`src/rtl/rr_encoder_arbiter.sv`:
```
// 8-requester round-robin arbiter with registered one-hot grant and binary owner index.
// Optional hold-limit revocation is enabled by defining ARB_TIMEOUT_EN.
module rr_encoder_arbiter #(
    parameter int MAX_HOLD = 16,
    parameter int CNT_W    = 8
) (
    input  logic       clk,
    input  logic       rst_n,
    input  logic       en,
    input  logic [7:0] req,
    output logic [7:0] gnt,
    output logic [2:0] gnt_idx,
    output logic       gnt_vld,
    output logic       timeout
);

    localparam logic [0:0] ST_IDLE = 1'b0;
    localparam logic [0:0] ST_BUSY = 1'b1;

    if (MAX_HOLD < 2 || MAX_HOLD > 255 || (2 ** CNT_W) <= MAX_HOLD) begin : g_cfg_check
        $error("rr_encoder_arbiter: MAX_HOLD must be 2..255 and fit in CNT_W bits");
    end

    // Rotate so bit 0 is the search start, take the lowest set bit, rotate the index back.
    // Returns {found, index}.
    function automatic logic [3:0] rr_pick(input logic [7:0] vec, input logic [2:0] start);
        logic [15:0] dbl;
        logic [7:0]  rot;
        logic [3:0]  res;
        dbl = {vec, vec} >> start;
        rot = dbl[7:0];
        res = 4'b0000;
        for (int i = 7; i >= 0; i--) begin
            if (rot[i]) res = {1'b1, 3'(i) + start};
        end
        return res;
    endfunction

    logic [0:0] r_state;
    logic [2:0] r_ptr;
    logic [2:0] r_idx;
    logic [7:0] r_gnt;
    logic       r_timeout;

    logic [0:0] w_nxt_state;
    logic [2:0] w_nxt_ptr;
    logic [2:0] w_nxt_idx;
    logic       w_load;
    logic       w_revoke;
    logic       w_hold_expired;
    logic [7:0] w_others;
    logic [3:0] w_pick_ptr;
    logic [3:0] w_pick_next;

    assign w_others    = req & ~r_gnt;
    assign w_pick_ptr  = rr_pick(req, r_ptr);
    assign w_pick_next = rr_pick(w_others, r_idx + 3'd1);

    always_comb begin
        w_nxt_state = r_state;
        w_nxt_ptr   = r_ptr;
        w_nxt_idx   = r_idx;
        w_load      = 1'b0;
        w_revoke    = 1'b0;
        if (r_state == ST_IDLE) begin
            if (en && w_pick_ptr[3]) begin
                w_nxt_state = ST_BUSY;
                w_nxt_idx   = w_pick_ptr[2:0];
                w_load      = 1'b1;
            end
        end else if (!req[r_idx]) begin
            // Owner released: hand over on the same edge so gnt_vld never drops.
            w_nxt_ptr = r_idx + 3'd1;
            if (en && w_pick_next[3]) begin
                w_nxt_idx = w_pick_next[2:0];
                w_load    = 1'b1;
            end else begin
                w_nxt_state = ST_IDLE;
                w_nxt_idx   = 3'd0;
            end
        end else if (w_hold_expired && en && w_pick_next[3]) begin
            w_nxt_ptr = r_idx + 3'd1;
            w_nxt_idx = w_pick_next[2:0];
            w_load    = 1'b1;
            w_revoke  = 1'b1;
        end
    end

    always_ff @(posedge clk or negedge rst_n) begin
        if (!rst_n) begin
            r_state <= ST_IDLE;
            r_ptr   <= 3'd0;
            r_idx   <= 3'd0;
            r_gnt   <= 8'd0;
        end else begin
            r_state <= w_nxt_state;
            r_ptr   <= w_nxt_ptr;
            r_idx   <= w_nxt_idx;
            r_gnt   <= (w_nxt_state == ST_BUSY) ? (8'd1 << w_nxt_idx) : 8'd0;
        end
    end

`ifdef ARB_TIMEOUT_EN
    localparam logic [CNT_W-1:0] HOLD_LAST = CNT_W'(MAX_HOLD - 1);

    logic [CNT_W-1:0] r_cnt;

    assign w_hold_expired = (r_cnt == HOLD_LAST);

    // Counter saturates at the limit when nobody else is waiting.
    always_ff @(posedge clk or negedge rst_n) begin
        if (!rst_n) begin
            r_cnt     <= '0;
            r_timeout <= 1'b0;
        end else begin
            r_timeout <= w_revoke;
            if (w_load) begin
                r_cnt <= '0;
            end else if (r_state == ST_BUSY && !w_hold_expired) begin
                r_cnt <= r_cnt + 1'b1;
            end
        end
    end
`else
    assign w_hold_expired = 1'b0;
    assign r_timeout      = 1'b0;
`endif

    assign gnt     = r_gnt;
    assign gnt_idx = r_idx;
    assign gnt_vld = (r_state == ST_BUSY);
    assign timeout = r_timeout;

endmodule

```
`config.mk`:
```
export PLATFORM = asap7
export DESIGN_NAME = rr_encoder_arbiter
export DESIGN_NICKNAME = d
export VERILOG_FILES = /design/src/rtl/rr_encoder_arbiter.sv
export SDC_FILE = /design/constraint.sdc
export NUM_CORES = 1
export LEC_CHECK = 0
export ABC_AREA = 0
export BUFFER_PORTS_ARGS = -buffer_cell BUFx2_ASAP7_75t_R
export CAP_MARGIN = 20
export CORE_UTILIZATION = 25
export CORNER = BC
export DETAILED_ROUTE_END_ITERATION = 8
export REMOVE_ABC_BUFFERS = 1
export SLEW_MARGIN = 15
export SYNTH_ARGS = -nofsm -noshare
export SYNTH_HDL_FRONTEND = slang
export SYNTH_SLANG_ARGS = --single-unit
```
`constraint.sdc`:
```
# times in ps, capacitances in fF
create_clock -name clk -period 310 [get_ports clk]
set_clock_uncertainty 5 [all_clocks]
set_input_delay 31 -clock clk [delete_from_list [all_inputs] [get_ports clk]]
set_output_delay 31 -clock clk [all_outputs]
set_load 2 [all_outputs]
```
==> flow_summary_export.csv, run 1 <==
group,metric,value,unit
floorplanning,fp.dieH,15.1,um
placed_design,hpwl,928,um
sta,setup_viol,10,
job,drv_cap,0,
sta,rsz0062_at_grt,"yes",
cells_and_area,multi_input_area,33.9,um2
cells_and_area,ff_latch_area,5.69,um2
clock_tree,clk_latency,37,ps
global_routing,track_usage,5.70,%
setup_path,crit_top_cell,"OA211x2",
yosys,synth-seq-area-share,13.2,%
placed_design,place_ws,-13.0,ps
sta,fin_ws,-12.0,ps
yosys,synth_simple_gate_area_share,29.4,%
yosys,synthCells,370,
global_routing,grt.overflow.total,0,
route,viasPerCell,7.22,
setup_path,arrival,341,ps
yosys,synth-warning-count,1,
yosys,synth_comb_area_leader,"compound AO/OA/AOI/OAI gates",
sta,hold_viol,0,
setup_path,crit_path_start_kind,"flip-flop",
floorplanning,dieArea,229,um2
route,firstDrtPassIters,4,
yosys,synth_compound_area_share,45.8,%
yosys,syn_avg_cell_area,0.116,um2
route,wirelength,1130,um
placed_design,portBuffers,22,
placed_design,gp_congestion,0.565,
cells_and_area,fillerInstances,787,
cells_and_area,nNetsFinal,471,
setup_path,critPathMaxStageDelay,49,ps
setup_path,worst-endpoint-required,329,ps
setup_path,critPathMaxFanout,13,
run_status,status,"finished, violations left",
sta,relSlewSlack,72.8,%
floorplanning,io_pins,24,
run_status,violations,"setup timing",
floorplanning,coreArea,169,um2
cells_and_area,diodes,0,
clock_tree,cts-root-buf,"BUFx4",
sta,timing.fmax,3110,MHz
clock_tree,clk_pin_slew,13,ps
global_routing,grt_pass1_wl,1730,um
route,vias,4009,
route,drt_iter0_drc,123,
cells_and_area,drive_above_1_share,52.5,%
setup_path,endpoint_kind,"flip-flop",
clock_tree,numCtsBuffers,3,
sta,drv_slew,0,
clock_tree,cts_tree,"done",
sta,tightest_slew,87.0,ps
clock_tree,clock_path_buffers,2,
cells_and_area,finish.utilization,31.7,%
setup_path,worstPathCellList,"BUFx6f, BUFx12f, AND3x1, AO221x1, OA211x2, AOI21x1, BUFx3, OA211x2, AOI221x1, OAI22x1, AND4x2",
route,antenna_left,0,
sta,finalCritPeriodShare,104,%
cells_and_area,synthToLayoutAreaGrowth,24.9,%
cells_and_area,fin_cells,555,
clock_tree,htreeDepth,1,
setup_path,critical_path_class,"flip-flop to flip-flop",
floorplanning,die_width,15.1,um
yosys,ys_ff_latch,15,
yosys,synth_xor_area_share,2.61,%
route,drc,0,
worst_hold_path,hp-class,"input pin to asynchronous set/reset pin",
placed_design,numPlacedInstances,539,
sta,fin_crit,322,ps
yosys,synth_area,43.0,um2
clock_tree,cts_sinks,15,
global_routing,grt_start_max_net_pins,22,
route,wl_per_cell,2.04,um
global_routing,grt_pass1_vias,3605,
setup_path,cp_slowest_cell,"DFFASRHQNx1",
yosys,synth_fa_ha_area_share,0,%
floorplanning,row_count,48,
yosys,synth.distinct_cells,43,
floorplanning,initial_core_util,25.4,%
## flip-flops by register name (all words and copies together), names as in the netlist
name	flops
r_ptr	3
gnt_idx	3
gnt_vld	1
gnt	8
## critical path, delay by kind of cell, from the launching register on
kind	cells	cell delay, ps
AND/OR/NAND/NOR	2	47
flip-flops	1	49
buffers and inverters	3	58
AO/OA/AOI/OAI	6	145
## layout make-up
cell class	instances	share of cell area, %
Clock buffer	4	1.00
Inverter	29	2.58
Multi-Input combinational cell	298	63.0
Sequential cell	15	10.6
Tap cell	96	5.21
Tie cell	16	1.30
Timing Repair Buffer	97	16.4
## cell usage after synthesis
cell         instances  area share (%)
OR3x2                1            0.24
OA21x2              25             5.9
XOR2x2               3             1.1
INVx3                2            0.34
OR3x1               21             4.3
OAI21x1             12             3.3
INVx1               25             2.5
AND4x2               2            0.54
TIEHIx1              1            0.10
AO22x1               1            0.30
AOI211x1             6             2.4
OA22x2               1            0.34
NAND3x1              6             2.2
AND3x2               2            0.47
AO221x1             11             3.7
OA221x2              2             1.1
XNOR2x2              4             1.5
AO21x1              20             4.1
OR4x1                5             1.2
BUFx4f               1            0.27
NOR2x1               8             1.6
AND2x2              23             4.7
AOI22x1              1            0.34
BUFx2               20             3.4
OA31x2               2             1.0
OAI22x1              2            0.68
OR2x2                8             1.6
AO32x1               7             1.9
AND4x1               8             1.9
BUFx6f               4             1.4
NOR3x1               2            0.75
OA211x2             48              13
AND3x1              22             4.5
INVx2                2            0.27
AOI221x1             2            0.95
BUFx3                3            0.61
AOI21x1              5             1.4
AO31x2               2             1.1
DFFASRHQNx1         15              13
NAND2x2              1            0.34
AO211x2              8             4.3
NAND2x1             25             5.1
TIELOx1              1            0.10
## cell families after synthesis
logic type      after synthesis
xor+xnor                      7
other cells                   2
compound gates              155
flops                        15
simple gates                134
buf+inv                      57
## layer usage
layer	routed length (um)	GRT usage, %	part of all wire, %
M7	0	0	0
M2	441	13.4	39
M6	0	0	0
M3	587	12.7	52
M5	14	0.631	1.2
M4	88	0.416	7.8
## layout by cell type, fill, tap and decap left out, types with 8 or more instances in the layout
cell type | Yosys | routed
AND2x2 | 23 | 23
OR2x2 | 8 | 8
DFFASRHQNx1 | 15 | 15
AO21x1 | 20 | 20
NOR2x1 | 8 | 8
OAI21x1 | 12 | 13
NAND2x1 | 25 | 26
BUFx3 | 3 | 65
BUFx2 | 20 | 23
BUFx6f | 4 | 8
AO211x2 | 8 | 8
OA211x2 | 48 | 48
AO221x1 | 11 | 11
INVx1 | 25 | 24
AND3x1 | 22 | 22
AND4x1 | 8 | 8
OR3x1 | 21 | 20
OA21x2 | 25 | 25
TIEHIx1 | 1 | 15
## through the flow
step	hold WS [ps]	cell area (um2)	TNS, ps
after floorplan	9.10	41.2	-914
after global placement	30.7	51.7	-41.0
after detailed placement	31.1	51.7	-65.8
after CTS	4.68	52.9	-45.9
after global routing	4.24	53.8	-156
final	3.75	53.8	-75.3
## path summary, 6_finish.rpt
kind / start / endpoint / slack (ps) / cells past startpoint
min in group clk: en / gnt_vld / 37 / 4
worst max register to register: gnt_idx[0] / gnt[2] / -12 / 11
max in group asynchronous: rst_n / gnt[6] / 286 / 2
worst min-delay path: rst_n / gnt[7] / 4 / 2
worst max-delay path: gnt_idx[0] / gnt[2] / -12 / 11
worst min register to register: r_ptr[1] / r_ptr[1] / 73 / 3
## timing repair
| item | 4_1_cts | 5_1_grt |
|---|---|---|
| cloned | 0 | 2 |
| resized for setup | 4 | 4 |
| endpoints found under the hold margin | 15 | 0 |
| setup buffers | 3 | 6 |
| pin swaps | 18 | 14 |
| setup endpoints to repair | 9 | 11 |
| hold buffers | 1 | 0 |
Power of run 1 is left out: the tool's default activity adds up to more than one toggle a clock period on the data nets, which glitch-free logic cannot reach.
==> run 2, diff against run 1 <==
- clock period: 310 -> 306 ps (I/O delays scaled with it)
==> run 2 against run 1 <==
The flow still finishes with violations (setup timing); global-route usage grew 0.080 points; sequential share of layout area is the same; maximum frequency grew 1.1%; first-iteration DRC count shrank 16%; routed wire length shrank 0.88%; register-to-register slack is essentially flat; hold slack gained 0.30 ps; die area is the same; core utilization is the same; largest cell class unchanged.
==> flow_summary_export.csv, run 2 (same netlist as run 1, synthesis figures left out) <==
group,metric,value,unit
global_routing,grt_pass1_wl,1750,um
setup_path,endpoint_kind,"flip-flop",
sta,setup_viol,10,
clock_tree,htreeDepth,1,
placed_design,portBuffers,22,
sta,finalCritPeriodShare,104,%
placed_design,dpl_cell_area,52.3,um2
cells_and_area,largest_reg_flops,8,
route,dr_wl_m3,572,um
route,antenna_left,0,
job,drv_cap,0,
sta,tns,-87.1,ps
setup_path,arrival,338,ps
floorplanning,row_count,48,
global_routing,grt.overflow.total,0,
cells_and_area,finish.utilization,31.7,%
clock_tree,clk_pin_slew,13,ps
floorplanning,initial_core_util,25.4,%
sta,tightest_slew,90.0,ps
setup_path,r2r_cells,10,
sta,drv_slew,0,
setup_path,critPathMaxStageDelay,46,ps
sta,rsz0062_at_grt,"yes",
sta,fin_ws,-12.4,ps
floorplanning,io_pins,24,
sta,relSlewSlack,71.9,%
setup_path,cp_slowest_cell,"OA211x2",
global_routing,grt_pass1_vias,3635,
worst_hold_path,hp-class,"input pin to asynchronous set/reset pin",
clock_tree,numCtsBuffers,3,
setup_path,worst-endpoint-required,325,ps
sta,fin_crit,318,ps
sta,timing.fmax,3140,MHz
route,firstDrtPassIters,4,
placed_design,hpwl,929,um
cells_and_area,drive_above_1_share,52.6,%
clock_tree,cts_sinks,15,
placed_design,numPlacedInstances,546,
floorplanning,die_width,15.1,um
clock_tree,cts-root-buf,"BUFx4",
floorplanning,coreArea,169,um2
clock_tree,cts_tree,"done",
route,wirelength,1120,um
cells_and_area,final_common_cell,"BUFx3",
sta,hold_viol,0,
floorplanning,fp.dieH,15.1,um
route,dr.max_layer_used,"M5",
setup_path,crit_path_start_kind,"flip-flop",
route,wl_per_cell,2.01,um
cells_and_area,nNetsFinal,474,
global_routing,track_usage,5.78,%
route,drc,0,
setup_path,critPathMaxFanout,12,
cells_and_area,fin_cells,558,
route,drt_iter0_drc,103,
clock_tree,clk_latency,36,ps
setup_path,critical_path_class,"flip-flop to flip-flop",
route,viasPerCell,7.41,
route,vias,4134,
floorplanning,dieArea,229,um2
setup_path,crit_top_cell,"OA211x2",
run_status,violations,"setup timing",
cells_and_area,mostFrequentLayoutCells,"BUFx3, OA211x2, INVx1, NAND2x1, OA21x2",
setup_path,worstPathCellList,"INVx1, OA211x2, OR3x1, OA211x2, OA21x2, OA211x2, OA21x2, AOI211x1, BUFx3, AND4x2",
global_routing,grt_start_max_net_pins,30,
cells_and_area,ff_latch_area,5.69,um2
run_status,status,"finished, violations left",
placed_design,gp_congestion,0.566,
cells_and_area,diodes,0,
cells_and_area,fillerInstances,791,
cells_and_area,multi_input_area,33.8,um2
clock_tree,clock_path_buffers,2,
route,wl_m4,93,um
route,wl_m2,436,um
cells_and_area,fin_area,53.8,um2
cells_and_area,synthToLayoutAreaGrowth,24.9,%
run 2: cell types whose count changed in the layout (fill, tap and decap cells not counted), sizes merged:
cell,delta
BUF,+4
NAND2,-1
run 2: layout make-up:
type,instances,area share [%]
clock buffer,4,0.705
inverter,29,2.52
multi-input combinational,297,62.8
tie,16,1.30
tap,96,5.21
sequential,15,10.6
timing repair buffer,101,16.9
run 2: layer usage:
layer  vias up  GRT usage (%)
M5           0          0.812
M1        1574              -
M4          26          0.485
M6           0              0
M7           -              0
M2        2281           13.8
M3         253           12.5
run 2: worst max-delay path: cells and delay by family (launching register included):
kind / cells / cell delay, ps
simple gates: 2 / 51
flops: 1 / 44
compound gates: 6 / 155
buf+inv: 2 / 47
run 2: final timing paths:
check | from | endpoint | slack, ps
max | r_ptr[0] | gnt[2] | -12
min | rst_n | gnt[7] | 4
max reg2reg | r_ptr[0] | gnt[2] | -12
min reg2reg | r_ptr[1] | r_ptr[1] | 70
max in group asynchronous | rst_n | gnt_vld | 282
min in group clk | en | gnt_vld | 39
run 2: timing repair:
| action | CTS | global route |
|---|---|---|
| gates resized for setup | 4 | 1 |
| cloned | 0 | 1 |
| hold buffers | 1 | 0 |
| pin swaps | 22 | 5 |
| endpoints found under the setup margin | 10 | 11 |
| setup buffers | 3 | 3 |
| endpoints found under the hold margin | 15 | 0 |
run 2: stage by stage:
stage / hold slack [ps] / setup WS (ps)
5_1_grt: 3.78 / -20.2
2_1_floorplan: 8.70 / -93.6
3_5_place_dp: 30.7 / -12.3
3_3_place_gp: 30.3 / -10.7
6_report: 4.05 / -12.4
4_1_cts: 3.91 / -11.3
Power of run 2 is left out for the same reason.
==> run 3, diff against run 2 <==
- SKIP_LAST_GASP: default -> 1
- clock period: 306 -> 380 ps (I/O delays scaled with it)
==> run 3 against run 2 <==
The run now ends clean; core utilization down 4.1 points; worst setup slack better by 33 ps; register-to-register slack improved by 33 ps; routed wire length decreased by 6.5%; clock-buffer cell count shrank 1; highest routed layer unchanged.
==> flow_summary_export.csv, run 3 (same netlist as run 1, synthesis figures left out) <==
group,metric,value,unit
global_routing,grt_start_max_net_pins,42,
job,drv_cap,0,
sta,fin_crit,359,ps
route,wirelength,1050,um
setup_path,crit_top_cell,"OA21x2",
sta,hold_slack,10.9,ps
clock_tree,htreeDepth,1,
clock_tree,cts-root-buf,"BUFx4",
route,antenna_left,0,
floorplanning,die_width,15.1,um
global_routing,track_usage,5.35,%
sta,timing.fmax,2780,MHz
setup_path,r2r-end,"gnt[0]",
setup_path,path_buf_inv,1,
worst_hold_path,hp-class,"input pin to asynchronous set/reset pin",
global_routing,grt_pass1_wl,1630,um
setup_path,cp_top_family,"compound AO/OA/AOI/OAI gates",
cells_and_area,diodes,0,
global_routing,grt_pass1_vias,3308,
route,drc,0,
sta,drv_slew,0,
floorplanning,coreArea,169,um2
setup_path,endpoint_kind,"flip-flop",
setup_path,critPathMaxFanout,34,
cells_and_area,mostFrequentLayoutCells,"OA211x2, INVx1, NAND2x1, OA21x2",
cells_and_area,drive_above_1_share,43.4,%
placed_design,portBuffers,22,
placed_design,hpwl,824,um
sta,setup_viol,0,
floorplanning,row_count,48,
floorplanning,fp.dieH,15.1,um
clock_tree,cts_setup_buffers,0,
route,vias,3743,
setup_path,r2r-start,"gnt_idx[0]",
run_status,status,"finished, final reports clean",
route,wl_per_cell,2.16,um
setup_path,r2r_slack,21,ps
cells_and_area,fillerInstances,799,
floorplanning,io_pins,24,
sta,rsz0062_at_grt,"no",
placed_design,gp_congestion,0.563,
clock_tree,clk_latency,37,ps
route,viasPerCell,7.72,
cells_and_area,largest_reg_flops,8,
sta,fin_ws,20.9,ps
setup_path,critical_path_class,"flip-flop to flip-flop",
setup_path,r2r_cells,10,
clock_tree,numCtsBuffers,3,
cells_and_area,synthToLayoutAreaGrowth,8.60,%
setup_path,critPathMaxStageDelay,44,ps
sta,tightest_slew,98.0,ps
clock_tree,cts_sinks,15,
setup_path,crit_path_start_kind,"flip-flop",
sta,hold_viol,0,
floorplanning,initial_core_util,25.4,%
cells_and_area,nNetsFinal,401,
cells_and_area,final_common_cell,"OA211x2",
setup_path,worst-endpoint-required,399,ps
route,firstDrtPassIters,3,
global_routing,grt.overflow.total,0,
setup_path,cp_slowest_cell,"XOR2x2",
setup_path,worstPathCellList,"BUFx6f, XOR2x2, OA211x2, OR3x1, OA21x2, OA21x2, OA21x2, OA211x2, AOI211x1, AND4x1",
sta,finalCritPeriodShare,94.5,%
clock_tree,clk_pin_slew,14,ps
sta,relSlewSlack,69.4,%
clock_tree,cts_tree,"done",
placed_design,place_ws,27.8,ps
clock_tree,clock_path_buffers,2,
route,drt_iter0_drc,95,
floorplanning,dieArea,229,um2
setup_path,arrival,378,ps
clock_tree,ctsResizeCount,0,
run 3: per-stage QoR:
stage	util [%]	std cells	cell area [um2]	setup TNS (ps)
2_1_floorplan	-	356	41.2	-139
3_3_place_gp	27.3	480	46.3	0
3_5_place_dp	27.3	480	46.3	0
4_1_cts	27.6	485	46.7	0
5_1_grt	27.6	485	46.7	0
6_report	27.6	485	46.7	0
run 3: metal layers:
metal	vias up	wire length [um]	GRT usage [%]
M1	1426	-	-
M2	2090	423	13.0
M3	206	532	11.3
M4	21	70	0.433
M5	0	22	0.938
M6	0	0	0
M7	-	0	0
run 3: worst max-delay path by stage:
stage | startpoint | endpoint | slack [ps] | depth (start not counted)
finish | gnt_idx[0] | gnt[0] | 21 | 10
global placement | gnt_idx[0] | gnt[3] | 32 | 11
CTS | gnt_idx[0] | gnt[3] | 26 | 11
detailed placement | gnt_idx[0] | gnt[3] | 28 | 11
floorplan | gnt_idx[0] | gnt[2] | -20 | 10
global route | gnt_idx[0] | gnt[3] | 9 | 11
run 3: layout make-up:
cell class	count	area (um2)	area share, %
Multi-Input combinational cell	296	33.5	71.6
Sequential cell	15	5.69	12.2
Tap cell	96	2.80	5.99
Timing Repair Buffer	29	2.32	4.96
Inverter	29	1.36	2.90
Tie cell	16	0.700	1.50
Clock buffer	3	0.306	0.655
Clock inverter	1	0.0875	0.187
run 3: repair_timing:
item                       in CTS  in global routing
hold buffers                    1                  0
hold endpoints to repair       11                  0
setup endpoints to repair       0                  0
Power of run 3 is left out for the same reason.
